`src/rtl/mod_74x32_tester.sv`:
```
// Go/no-go tester for a 74x32 quad 2-input OR: applies four vectors to all gates and
// reports per-gate mismatches. Define STOP_ON_FAIL_EN to end the run at the first failing check.
module mod_74x32_tester #(
    parameter int unsigned SETTLE = 20
) (
    input  logic       CLK,
    input  logic       RST,
    input  logic       START,
    input  logic [3:0] Y,
    output logic [3:0] A,
    output logic [3:0] B,
    output logic       BUSY,
    output logic       DONE,
    output logic       PASS,
    output logic [3:0] FAIL_MASK,
    output logic [1:0] FAIL_VEC
);

    typedef enum logic [1:0] {
        ST_IDLE,
        ST_SETTLE,
        ST_CHECK,
        ST_DONE
    } state_t;

    localparam logic [7:0] CNT_LAST = 8'(SETTLE - 1);

    state_t      state_q, state_d;
    logic [7:0]  cnt_q, cnt_d;
    logic [1:0]  vec_q, vec_d;
    logic [3:0]  a_q, a_d;
    logic [3:0]  b_q, b_d;
    logic        pass_q, pass_d;
    logic [3:0]  fail_mask_q, fail_mask_d;
    logic [1:0]  fail_vec_q, fail_vec_d;
    logic [3:0]  mism;
    logic [1:0]  vec_nxt;
    logic        stop_hit;

    always_comb begin
        state_d     = state_q;
        cnt_d       = cnt_q;
        vec_d       = vec_q;
        a_d         = a_q;
        b_d         = b_q;
        pass_d      = pass_q;
        fail_mask_d = fail_mask_q;
        fail_vec_d  = fail_vec_q;
        mism        = Y ^ (a_q | b_q);
        vec_nxt     = vec_q + 2'd1;
`ifdef STOP_ON_FAIL_EN
        stop_hit    = |mism;
`else
        stop_hit    = 1'b0;
`endif

        case (state_q)
            ST_IDLE, ST_DONE: begin
                if (START) begin
                    state_d     = ST_SETTLE;
                    cnt_d       = 8'd0;
                    vec_d       = 2'd0;
                    a_d         = 4'hF;
                    b_d         = 4'hF;
                    pass_d      = 1'b0;
                    fail_mask_d = 4'h0;
                    fail_vec_d  = 2'd0;
                end
            end
            ST_SETTLE: begin
                cnt_d = cnt_q + 8'd1;
                if (cnt_q == CNT_LAST) begin
                    state_d = ST_CHECK;
                end
            end
            ST_CHECK: begin
                fail_mask_d = fail_mask_q | mism;
                if ((fail_mask_q == 4'h0) && (mism != 4'h0)) begin
                    fail_vec_d = vec_q;
                end
                cnt_d = 8'd0;
                if ((vec_q == 2'd3) || stop_hit) begin
                    state_d = ST_DONE;
                    a_d     = 4'h0;
                    b_d     = 4'h0;
                    pass_d  = ((fail_mask_q | mism) == 4'h0);
                end else begin
                    // Vector encoding: bit0 low => A high, bit1 low => B high.
                    state_d = ST_SETTLE;
                    vec_d   = vec_nxt;
                    a_d     = {4{~vec_nxt[0]}};
                    b_d     = {4{~vec_nxt[1]}};
                end
            end
            default: state_d = ST_IDLE;
        endcase
    end

    always_ff @(posedge CLK) begin
        if (RST) begin
            state_q     <= ST_IDLE;
            cnt_q       <= 8'd0;
            vec_q       <= 2'd0;
            a_q         <= 4'h0;
            b_q         <= 4'h0;
            pass_q      <= 1'b0;
            fail_mask_q <= 4'h0;
            fail_vec_q  <= 2'd0;
        end else begin
            state_q     <= state_d;
            cnt_q       <= cnt_d;
            vec_q       <= vec_d;
            a_q         <= a_d;
            b_q         <= b_d;
            pass_q      <= pass_d;
            fail_mask_q <= fail_mask_d;
            fail_vec_q  <= fail_vec_d;
        end
    end

    assign A         = a_q;
    assign B         = b_q;
    assign BUSY      = (state_q == ST_SETTLE) || (state_q == ST_CHECK);
    assign DONE      = (state_q == ST_DONE);
    assign PASS      = pass_q;
    assign FAIL_MASK = fail_mask_q;
    assign FAIL_VEC  = fail_vec_q;

endmodule

```
`config.mk`:
```
export PLATFORM = ihp-sg13g2
export DESIGN_NAME = mod_74x32_tester
export DESIGN_NICKNAME = d
export VERILOG_FILES = /design/src/rtl/mod_74x32_tester.sv
export SDC_FILE = /design/constraint.sdc
export NUM_CORES = 1
export LEC_CHECK = 0
export BUFFER_PORTS_ARGS = -buffer_cell sg13g2_buf_1
export CORE_MARGIN = 35
export CORE_UTILIZATION = 50
export DETAILED_ROUTE_END_ITERATION = 7
export PLACE_DENSITY = 0.83
export SETUP_SLACK_MARGIN = 0.05
export SYNTH_ARGS = -nofsm -noshare
export SYNTH_HDL_FRONTEND = slang
export SYNTH_SLANG_ARGS = --single-unit
```
`constraint.sdc`:
```
create_clock -name CLK -period 1.01 [get_ports CLK]
set_input_delay 0.101 -clock CLK [delete_from_list [all_inputs] [get_ports CLK]]
set_output_delay 0.101 -clock CLK [all_outputs]
set_load 0.005 [all_outputs]
```
Word level (Yosys, flattened, before mapping)
Index checks and enable logic that the tools add are counted.
- bits in registers: 27
- output and inout port bits: 17
- bits of input ports: 7
- word-level logic and storage cells: 59
- $add $sub $neg: 2
- multiplexer cells: 21
- bitwise operators: 5
- equality and inequality tests: 10
- reduce and logical (&&, ||, !) cells: 13
- operators by type and width (operator ; number):
    case mux 4 bit (2 select lines) ; 3
    case mux 8 bit (3 select lines) ; 1
    two-way mux 4 bit ; 4
    two-way mux 2 bit ; 6
    inequality test 2 bit (second input constant) ; 5
    AND reduction 3 bit ; 3
    adder 8 x 1 -> 8 bit (second input constant) ; 1
    == test 8 x 5 -> 1 bit (second input constant) ; 1
    logical NOT 4 bit ; 2
    two-way mux 8 bit ; 1
    bitwise OR 4 bit ; 2
    case mux 2 bit (2 select lines) ; 2
    == test 2 bit (second input constant) ; 3
    case mux 2 bit (3 select lines) ; 1
    AND reduction 2 bit ; 2
    nonzero test 4 bit ; 1
    XOR 4 bit ; 1
    adder 2 x 1 -> 2 bit (second input constant) ; 1
    == test 2 x 1 -> 1 bit (second input constant) ; 1
    logical NOT 2 bit ; 1
    two-way mux 1 bit ; 2
    inverter 1 bit ; 2
    case mux 1 bit (2 select lines) ; 1
    nonzero test 2 bit ; 1
    other kinds (3) ; 3

Longest topological paths before layout
Gate-level depths: netlist of run 1.
- depth in word-level cells: 6
- gate-level depth with buffers: 7
- mapped depth without buffers: 5

Least setup slack after synthesis of run 1
OpenSTA, ideal clock, no wires.
- path type: reg2reg
- from: reg a_q[2] (netlist: A[2])
- to: reg fail_vec_q[0] (netlist: FAIL_VEC[0])
- library setup time: 122 ps
- path buffers: 0
- cell stages (with the launch flop): 5
- required time: 888 ps
- period minus slack after synthesis: 1006 ps
- slack: 4 ps
- arrival: 884 ps
- cell sequence: dfrbpq_1 nor2_1 mux2_1 nor2_1 mux2_1
- longest elaborated chain between the ends: 6
- ends and longest elaborated chain (element ; RTL line ; RTL):
    start: declaration ; 31 ; logic [3:0] a_q, a_d;
    start signal: assignment ; 104 ; a_q <= 4'h0;
    start signal: assignment ; 113 ; a_q <= a_d;
    bitwise OR 4 bit ; 49 ; mism = Y ^ (a_q | b_q);
    XOR 4 bit ; 49 ;
    nonzero test 4 bit ; 78 ; if ((fail_mask_q == 4'h0) && (mism != 4'h0)) begin
    logical AND 1 bit ; 78 ;
    inequality test 2 bit (no line) ; -- ;
    AND reduction 3 bit (no line) ; -- ;
    end signal: assignment ; 117 ; fail_vec_q <= fail_vec_d;
    end: declaration ; 35 ; logic [1:0] fail_vec_q, fail_vec_d;
No other way between the ends.
A chain may end at the register's enable or synchronous reset.

Final worst setup path of run 1
- from: reg state_q[1]
- to: reg fail_vec_q[1] (netlist: FAIL_VEC[1])
- longest elaborated chain between the ends: 4
- elaborated cells between the ends (all ways): 9
- classes of those cells: eq/ne (4); mux (1); reduce/logical (4)
- ends and longest elaborated chain (element ; RTL line ; RTL):
    start: declaration ; 28 ; state_t state_q, state_d;
    start signal: assignment ; 110 ; state_q <= state_d;
    == test 2 bit / logical NOT 2 bit (equally long branches) ; 57 ; case (state_q)
    OR reduction 2 bit ; 57 ;
    inequality test 2 bit (no line) / nonzero test 2 bit (equally long branches) ; -- ;
    AND reduction 3 bit (no line) ; -- ;
Several ways; a longest one is shown, not always the timed one.

==> run summary, run 1 <==
Via density -> 5.720
Worst rel slew slack -> 92.50%
Crit share post-route -> 101.8%
Share of layout cells above drive strength 1 -> 12.00%
Die height -> 135.4 um
Area contributors post-synth -> dfrbpq_1, a21oi_1, o21ai_1, xnor2_1, nor2_1
Filler cell count -> 199
Gr ovfl total -> 0
Full die area -> 18340 um2
CTS tree -> done
Root Driver -> buf_2
Crit path time final -> 1.028 ns
Placed Cells -> 180
Nets -> 206
Initial antenna violation count -> 0
Most common cell in the synthesized netlist -> dfrbpq_1
H-tree depth -> 2
PnR worst setup slack -> -0.01812 ns
Static leakage -> 92.07 nW
Yosys warns -> 1
Post-synth top cells -> dfrbpq_1, a21oi_1, o21ai_1, nor2_1
I/O Pins -> 24
Std-Cell Rows -> 16
Initial Util -> 54.23%
Clk_skew -> 0.002988 ns
Max-Cap Viols -> 0
Final hold viol count -> 0
WS Path Type -> reg2reg
Die W -> 135.4 um
WL final -> 4561 um
Peak VDD IR -> 5.580 mV
RePlAce Congestion -> 0.5107
Largest area contributor in the netlist -> dfrbpq_1
Worst-Margin Slew -> 0.1880 ns
Drt pass-1 iters -> 4
Setup crit end kind -> register
Final setup fails -> 1
Vias in the first global route -> 1081
Clk sinks -> 21
Largest net degree at the start of global routing -> 9
Overall Global Routing Usage -> 3.319%
Main synth FF type -> dfrbpq_1
Max-fanout violation count -> 0
Total CTS buffers -> 5
Pwr Density -> 593.9 nW/um2
Via count -> 1144
Area post-placement -> 2451 um2
Clock Path Buffers -> 2
Ant. Diodes -> 0
Distinct cell type count after synthesis -> 29
Wire per inst -> 22.81 um
Core area -> 3948 um2
DRC viols -> 0
I/O Buffers -> 23
Mean area per synthesized cell -> 16.10 um2
HP Class -> in2reg
Syn Inst Count -> 133
Layout area overhead -> 23.73%
Final Cell Area -> 2649 um2
Synth top area share -> 48.05%
Failing checks -> setup timing
DPL Wire Length -> 3501 um
Netlist Area Pre-Place -> 2141 um2
Non-Filler Instances -> 200
Initial DRC count -> 115
Clock Latency Late Sink -> 0.20 ns
RSZ-0062 raised after global routing -> true
Worst-path clk slew -> 0.06 ns
Critical Path Fanout Max -> 4
Yosys reg bits -> 21
Global-route wire length before repair -> 6746 um
Worst EP required -> 1.08 ns
Final ANT Viol Nets -> 0
Cts hold-fix bufs -> 0
Register area share after synthesis -> 48.05%
CP arrival -> 1.10 ns
Tapcells -> 0
Worst setup SP type -> register
Status -> complete, but fails checks
Fmax -> 0.9727 GHz
Max-slew violation count -> 0
## flip-flops by register name, summed over array words and instances, names as in the netlist
name and flops:
FAIL_MASK 4, A 1, PASS 1, state_q 2, vec_q 2, FAIL_VEC 2
cnt_q 8, B 1
## report_power, final
| part | total, W | switching [W] | internal (W) |
|---|---|---|---|
| Clock | 0.000288 | 0.000180 | 0.000108 |
| Sequential | 0.00114 | 0.00000995 | 0.00113 |
| Combinational | 0.000143 | 0.0000830 | 0.0000598 |
| Total | 0.00157 | 0.000273 | 0.00130 |
## metrics by stage
step           setup slack [ns]  hold slack (ns)  util [%]  setup TNS, ns  power (W)
2_1_floorplan           0.02909           0.2623         -              0   0.001250
3_3_place_gp            0.08114           0.2822     62.09              0   0.001288
3_5_place_dp          -0.007850           0.2811     62.09       -0.01866   0.001296
4_1_cts                 0.04894           0.1164     64.89              0   0.001579
5_1_grt                -0.07683           0.1235     67.10        -0.5313   0.001628
6_report               -0.01812           0.1350     67.10       -0.01812   0.001573
## critical path, cell delays in order (launching register included)
cell and delay (ns):
dfrbpq_2 0.21, buf_1 0.08, buf_2 0.09, nor2b_2 0.16, nand3_1 0.14, or3_1 0.17, o21ai_1 0.04
## cells in the final DEF, fill, tap and decap left out, drive strengths merged, types with 2 or more instances in the layout
master	n
nand4	3
xnor2	6
a21oi	15
nand3b	2
nor3	4
dfrbpq	21
nor2	11
mux2	3
buf	54
nand3	4
nand2b	4
and4	2
o21ai	12
and2	4
tiehi	21
nand2	7
nor4	2
inv	9
or3	6
nor2b	5
## layer usage
layer | wire length (um) | global-route usage [%]
Metal4 | 220 | 0
Metal5 | 0 | 0
Metal3 | 2081 | 5.451
Metal2 | 2259 | 8.101
## cells by family (layout without fill, tap and decap cells)
| group | Yosys count | after routing | synth area share [%] |
|---|---|---|---|
| flip-flops | 21 | 21 | 48.05 |
| buffers and inverters | 16 | 63 | 6.865 |
| AND/OR/NAND/NOR | 56 | 56 | 24.92 |
| AO/OA/AOI/OAI | 30 | 30 | 13.22 |
| other | 1 | 21 | 0.3390 |
| XOR/XNOR | 6 | 6 | 4.068 |
| multiplexers | 3 | 3 | 2.542 |
## final timing paths
path / start / to / slack [ns] / cells after the start
max: state_q[1] / FAIL_VEC[1] / -0.02 / 6
min: RST / vec_q[0] / 0.13 / 2
max reg2reg: state_q[1] / FAIL_VEC[1] / -0.02 / 6
min reg2reg: PASS / PASS / 0.30 / 2
## cell type report
cell class,instances,area [um2],share of cell area [%]
multi-input combinational,95,979.8,36.99
tie,21,152.4,5.753
inverter,6,34.47,1.301
timing repair buffer,49,388.3,14.66
clock inverter,3,16.33,0.6164
sequential,21,1032,38.97
clock buffer,5,45.36,1.712
## repair_timing
action,4_1_cts,5_1_grt
pin swaps,5,11
cloned,0,0
resized for setup,3,10
setup buffers,6,6
endpoints found under the hold margin,0,0
setup endpoints to repair,10,18
(Power assumes the default switching activity.)
==> run 2, diff against run 1 <==
--- a/config.mk
+++ b/config.mk
@@ -14,3 +14,4 @@
 export SYNTH_ARGS = -nofsm -noshare
 export SYNTH_HDL_FRONTEND = slang
 export SYNTH_SLANG_ARGS = --single-unit
+export TNS_END_PERCENT = 5
==> run 2 against run 1 <==
  * The flow now finishes without violations
  * First-iteration DRC count down 42%
  * Largest cell class unchanged
  * Power down 0.40%
  * Sequential power about the same
  * Worst hold slack worse by 0.036 ns
  * Cell count down 5.5%
  * Register-to-register slack better by 0.09 ns
  * Combinational power down 3%
  * Critical path depth down 1
  * Clock skew up 0.00085 ns
  * Core utilization down 2.9 points
  * Count of clock-buffer cells in the layout unchanged
==> run summary, run 2 (same netlist as run 1, synthesis figures left out) <==
Highest-count cells in the layout ignoring fill and taps -> buf_1, tiehi, dfrbpq_1 (unchanged)
Buffers plus inverters on the worst setup path -> 2 (unchanged)
Overall Global Routing Usage -> 3.093% (was 3.319%)
Clock Path Buffers -> 2 (unchanged)
Worst-Margin Slew -> 0.1625 ns (was 0.1880 ns)
Initial Util -> 54.23% (unchanged)
DPL Wire Length -> 3342 um (was 3501 um)
GR Layer Usage Metal4 -> 0% (unchanged)
Crit path time final -> 0.9390 ns (was 1.028 ns)
Full die area -> 18340 um2 (unchanged)
Final ANT Viol Nets -> 0 (unchanged)
Worst-path clk slew -> 0.06 ns (about the same)
Worst-path cell chain -> buf_1 -> buf_1 -> nand3b_1 -> or4_1 -> o21ai_1 (was buf_1 -> buf_2 -> nor2b_2 -> nand3_1 -> or3_1 -> o21ai_1)
Vias in the first global route -> 1067 (was 1081)
Reg power frac -> 72.9% (was 72.6%)
Worst EP required -> 1.08 ns (about the same)
Worst setup SP type -> register (unchanged)
CP peak stage delay -> 0.22 ns (was 0.21 ns)
Clock share of power -> 18.2% (was 18.3%)
Ant. Diodes -> 0 (unchanged)
Setup crit end kind -> register (unchanged)
Nets -> 195 (was 206)
Via count -> 1070 (was 1144)
Drt pass-1 iters -> 4 (unchanged)
Peak VDD IR -> 4.088 mV (was 5.580 mV)
Max-Cap Viols -> 0 (unchanged)
Final hold viol count -> 0 (unchanged)
RePlAce Congestion -> 0.4991 (was 0.5107)
Total CTS buffers -> 5 (unchanged)
Max-slew violation count -> 0 (unchanged)
Via density -> 5.661 (was 5.720)
CP max stage cell -> or4_1 (was dfrbpq_2)
Die W -> 135.4 um (unchanged)
Metal2 usage -> 7.129% (was 8.101%)
CTS tree -> done (unchanged)
Worst path most repeated cell -> buf_1
Status -> finished, final reports clean (was complete, but fails checks)
Switch Pwr -> 0.0002699 W (was 0.0002730 W)
Tapcells -> 0 (unchanged)
Internal power -> 0.001297 W (was 0.001300 W)
Root Driver -> buf_2 (unchanged)
Util after Layout -> 64.20% (was 67.10%)
Largest delay share family, worst path -> simple AND/OR/NAND/NOR gates (unchanged)
Clock Latency Late Sink -> 0.20 ns (about the same)
Gr ovfl total -> 0 (unchanged)
Max-fanout violation count -> 0 (unchanged)
Static leakage -> 94.71 nW (was 92.07 nW)
Wire per inst -> 21.72 um (was 22.81 um)
Final Cell Area -> 2535 um2 (was 2649 um2)
Commonest non-fill, non-tap cell in the layout -> buf_1 (unchanged)
Pwr Density -> 618.2 nW/um2 (was 593.9 nW/um2)
Std-Cell Rows -> 16 (unchanged)
Crit share post-route -> 92.97% (was 101.8%)
WS Path Type -> reg2reg (unchanged)
Worst rel slew slack -> 93.52% (was 92.50%)
CP arrival -> 1.01 ns (was 1.10 ns)
Initial DRC count -> 67 (was 115)
H-tree depth -> 2 (unchanged)
Initial antenna violation count -> 0 (unchanged)
Combinational power share -> 8.8% (was 9.1%)
Global-route wire length before repair -> 6343 um (was 6746 um)
Busiest layer in global routing -> Metal2 (unchanged)
HP Class -> in2reg (unchanged)
Die height -> 135.4 um (unchanged)
Largest net degree at the start of global routing -> 9 (unchanged)
Clk_skew -> 0.003841 ns (was 0.002988 ns)
Layout area overhead -> 18.39% (was 23.73%)
Max reg flops -> 8 (unchanged)
Final setup fails -> 0 (was 1)
Reg with most FFs -> cnt_q (unchanged)
Clk sinks -> 21 (unchanged)
Fmax -> 1.065 GHz (was 0.9727 GHz)
Share of layout cells above drive strength 1 -> 8.466% (was 12.00%)
DRC viols -> 0 (unchanged)
Metal3 Use GR -> 5.412% (was 5.451%)
Critical Path Fanout Max -> 5 (was 4)
I/O Buffers -> 23 (unchanged)
Area post-placement -> 2433 um2 (was 2451 um2)
I/O Pins -> 24 (unchanged)
WL final -> 4105 um (was 4561 um)
RSZ-0062 raised after global routing -> true (unchanged)
Core area -> 3948 um2 (unchanged)
Sw Ratio -> 17.22% (was 17.35%)
[run 2: cell types whose count changed in the layout (fill, tap and decap cells not counted), sizes merged]
cell | before | now
buf | 54 | 43
[run 2: routing by layer]
layer	wire length, um	part of all wire (%)	vias up
Metal2	2072	50	492
Metal3	1993	49	16
Metal1	-	-	562
Metal4	39	0.95	0
Metal5	0	0	-
[run 2: what timing repair did]
| action | CTS | global route |
|---|---|---|
| setup endpoints to repair | 8 | 14 |
| setup buffers | 0 | 3 |
| pin swaps | 0 | 10 |
| resized for setup | 4 | 3 |
| hold buffers | 0 | 0 |
[run 2: path summary, 6_finish.rpt]
check	slack (ns)	start	cells past startpoint	to
setup reg to reg	0.07	state_q[1]	5	cnt_q[7]
hold reg to reg	0.31	FAIL_MASK[2]	2	FAIL_MASK[2]
setup / recovery	0.07	state_q[1]	5	cnt_q[7]
hold / removal	0.1	RST	2	state_q[1]
[run 2: area by class of cell]
type                    instances  area, um2
tie cells                      21      152.4
repair buffers                 38      283.0
clock buffers                   5      45.36
fillers                       223       1413
clock inverters                 3      16.33
multi-input cells              95      970.7
flip-flops and latches         21       1032
inverters                       6      34.47
[run 2: metrics by stage]
stage / TNS [ns] / cells / hold slack [ns] / power, W / setup slack (ns)
2_1_floorplan: 0 / 153 / 0.2623 / 0.001250 / 0.02268
3_3_place_gp: 0 / 178 / 0.2798 / 0.001286 / 0.06282
3_5_place_dp: 0 / 178 / 0.2881 / 0.001292 / 0.01032
4_1_cts: 0 / 186 / 0.09109 / 0.001570 / 0.06258
5_1_grt: -0.04909 / 189 / 0.08214 / 0.001617 / -0.01578
6_report: 0 / 189 / 0.09946 / 0.001567 / 0.07101
[run 2: power groups by stage]
stage                     clock network, W  registers [W]   logic, W
after detailed placement                 0        0.00116   0.000129
after global placement                   0        0.00116   0.000123
after global routing              0.000324        0.00114   0.000152
after floorplan                          0        0.00116  0.0000893
after CTS                         0.000297        0.00114   0.000131
final                             0.000286        0.00114   0.000139
==> run 3, diff against run 2 <==
--- a/config.mk
+++ b/config.mk
@@ -7,9 +7,9 @@
 export LEC_CHECK = 0
 export BUFFER_PORTS_ARGS = -buffer_cell sg13g2_buf_1
 export CORE_MARGIN = 35
-export CORE_UTILIZATION = 50
+export CORE_UTILIZATION = 54
 export DETAILED_ROUTE_END_ITERATION = 7
-export PLACE_DENSITY = 0.83
+export PLACE_DENSITY = 0.85
 export SETUP_SLACK_MARGIN = 0.05
 export SYNTH_ARGS = -nofsm -noshare
 export SYNTH_HDL_FRONTEND = slang
==> constraint.sdc (replaced) <==
create_clock -name CLK -period 1.1 [get_ports CLK]
set_input_delay 0.11 -clock CLK [delete_from_list [all_inputs] [get_ports CLK]]
set_output_delay 0.11 -clock CLK [all_outputs]
set_load 0.005 [all_outputs]
==> run 3 against run 2 <==
  * Wire length is 2.2% higher
  * Setup slack better by 0.014 ns
  * Critical path type unchanged
  * Non-clock buffer count is 1 higher
  * Highest routed layer unchanged
  * Sequential share of layout area is 0.35 points lower
  * Critical endpoint is now cnt_q[3]
  * Power is 7.6% lower
==> run summary, run 3 (same netlist as run 1, synthesis figures left out) <==
Peak VDD IR -> 12.82 mV (was 4.088 mV)
Worst-path clk slew -> 0.07 ns (was 0.06 ns)
Setup crit end kind -> register (unchanged)
Clock Path Buffers -> 2 (unchanged)
Commonest non-fill, non-tap cell in the layout -> buf_1 (unchanged)
Vias in the first global route -> 1012 (was 1067)
CP peak stage delay -> 0.22 ns (about the same)
Combinational power share -> 8.9% (was 8.8%)
Overall Global Routing Usage -> 3.181% (was 3.093%)
Share of layout cells above drive strength 1 -> 8.421% (was 8.466%)
Clock Latency Late Sink -> 0.19 ns (was 0.20 ns)
Global-route wire length before repair -> 6192 um (was 6343 um)
Sum Neg Setup Slack -> 0 ns (unchanged)
Drt pass-1 iters -> 4 (unchanged)
Reg power frac -> 72.4% (was 72.9%)
Max reg flops -> 8 (unchanged)
Via count -> 1034 (was 1070)
Total CTS buffers -> 5 (unchanged)
DPL Wire Length -> 3268 um (was 3342 um)
Clk sinks -> 21 (unchanged)
Die W -> 133.0 um (was 135.4 um)
WL final -> 4196 um (was 4105 um)
Std-Cell Rows -> 15 (was 16)
Non-Filler Instances -> 190 (was 189)
Tapcells -> 0 (unchanged)
Critical Path Fanout Max -> 8 (was 5)
Highest-count cells in the layout ignoring fill and taps -> buf_1, tiehi, dfrbpq_1 (unchanged)
Reg with most FFs -> cnt_q (unchanged)
Max-slew violation count -> 0 (unchanged)
Core area -> 3565 um2 (was 3948 um2)
Buffers plus inverters on the worst setup path -> 3 (was 2)
Filler cell count -> 178 (was 223)
Switch Pwr -> 0.0002560 W (was 0.0002699 W)
Initial Util -> 60.05% (was 54.23%)
Worst EP required -> 1.17 ns (was 1.08 ns)
Final setup fails -> 0 (unchanged)
Worst-path cell chain -> xnor2_1 -> inv_2 -> o21ai_1 -> buf_2 -> buf_8 -> or3_1 -> a21oi_1 (was buf_1 -> buf_1 -> nand3b_1 -> or4_1 -> o21ai_1)
Crit share post-route -> 92.25% (was 92.97%)
Final hold viol count -> 0 (unchanged)
WS Path Type -> reg2reg (unchanged)
Max-fanout violation count -> 0 (unchanged)
HP Class -> in2reg (unchanged)
Hold Slack -> 0.1337 ns (was 0.09946 ns)
Nets -> 196 (was 195)
Pwr Density -> 566.7 nW/um2 (was 618.2 nW/um2)
Status -> finished, final reports clean (unchanged)
Gr ovfl total -> 0 (unchanged)
Max-Cap Viols -> 0 (unchanged)
CTS tree -> done (unchanged)
I/O Pins -> 24 (unchanged)
Sw Ratio -> 17.67% (was 17.22%)
Worst-Margin Slew -> 0.1794 ns (was 0.1625 ns)
Largest net degree at the start of global routing -> 9 (unchanged)
CP arrival -> 1.08 ns (was 1.01 ns)
RSZ-0062 raised after global routing -> true (unchanged)
Worst setup SP type -> register (unchanged)
Initial DRC count -> 44 (was 67)
Static leakage -> 73.09 nW (was 94.71 nW)
Crit path time final -> 1.015 ns (was 0.9390 ns)
Final ANT Viol Nets -> 0 (unchanged)
Die height -> 133.0 um (was 135.4 um)
Full die area -> 17680 um2 (was 18340 um2)
Internal power -> 0.001193 W (was 0.001297 W)
Initial antenna violation count -> 0 (unchanged)
RePlAce Congestion -> 0.5076 (was 0.4991)
Clk_skew -> 0.007785 ns (was 0.003841 ns)
Via density -> 5.442 (was 5.661)
Root Driver -> buf_2 (unchanged)
Largest delay share family, worst path -> buffers and inverters (was simple AND/OR/NAND/NOR gates)
I/O Buffers -> 23 (unchanged)
Worst rel slew slack -> 92.85% (was 93.52%)
Ant. Diodes -> 0 (unchanged)
Wire per inst -> 22.08 um (was 21.72 um)
CP max stage cell -> dfrbpq_2 (was or4_1)
Placed Cells -> 176 (was 178)
DRC viols -> 0 (unchanged)
Clock share of power -> 18.7% (was 18.2%)
Layout area overhead -> 19.41% (was 18.39%)
H-tree depth -> 2 (unchanged)
Fmax -> 0.9855 GHz (was 1.065 GHz)
[run 3: path summary, 6_finish.rpt]
path | depth (start not counted) | endpoint | slack, ns | from
worst max-delay path | 7 | cnt_q[3] | 0.09 | state_q[1]
worst min-delay path | 2 | B[2] | 0.13 | RST
worst max register to register | 7 | cnt_q[3] | 0.09 | state_q[1]
worst min register to register | 2 | FAIL_VEC[1] | 0.30 | FAIL_VEC[1]
[run 3: stage by stage]
stage	worst slack [ns]	utilization (%)	total power [W]	area [um2]
global placement	0.1079	68.14	0.001182	2429
floorplan	0.09400	-	0.001147	2286
CTS	0.07074	70.13	0.001445	2500
finish	0.08528	71.70	0.001449	2556
detailed placement	0.07015	68.14	0.001187	2429
global route	0.03550	71.70	0.001489	2556
[run 3: per-layer routing]
layer / up-vias / track usage [%] / wire (um)
Metal2: 457 / 7.029 / 2094
Metal3: 13 / 5.799 / 2058
Metal1: 564 / - / -
Metal5: - / 0 / 0
Metal4: 0 / 0 / 42
[run 3: worst reg2reg max path: stages, from the launching register on]
cell      delay, ns
dfrbpq_2       0.22
xnor2_1        0.13
inv_2          0.04
o21ai_1        0.06
buf_2          0.11
buf_8          0.09
or3_1          0.15
a21oi_1        0.07
[run 3: repair_timing]
item                       4_1_cts  5_1_grt
setup endpoints to repair        4       13
pin swaps                        1        3
resized for setup                0        7
setup buffers                    1        5
hold buffers                     0        0
[run 3: cell type report]
cell class	count	area, um2	share of cell area [%]
multi-input cells	95	970.7	37.97
clock buffers	5	45.36	1.774
clock inverters	3	16.33	0.6388
repair buffers	39	304.8	11.92
inverters	6	34.47	1.348
flip-flops and latches	21	1032	40.38
tie cells	21	152.4	5.962
[run 3: power groups by stage]
| stage | combinational, W | sequential (W) | clock [W] |
|---|---|---|---|
| after global routing | 0.000142 | 0.00105 | 0.000299 |
| final | 0.000130 | 0.00105 | 0.000271 |
| after global placement | 0.000116 | 0.00107 | 0 |
| after floorplan | 0.0000815 | 0.00107 | 0 |
| after detailed placement | 0.000120 | 0.00107 | 0 |
| after CTS | 0.000123 | 0.00105 | 0.000276 |
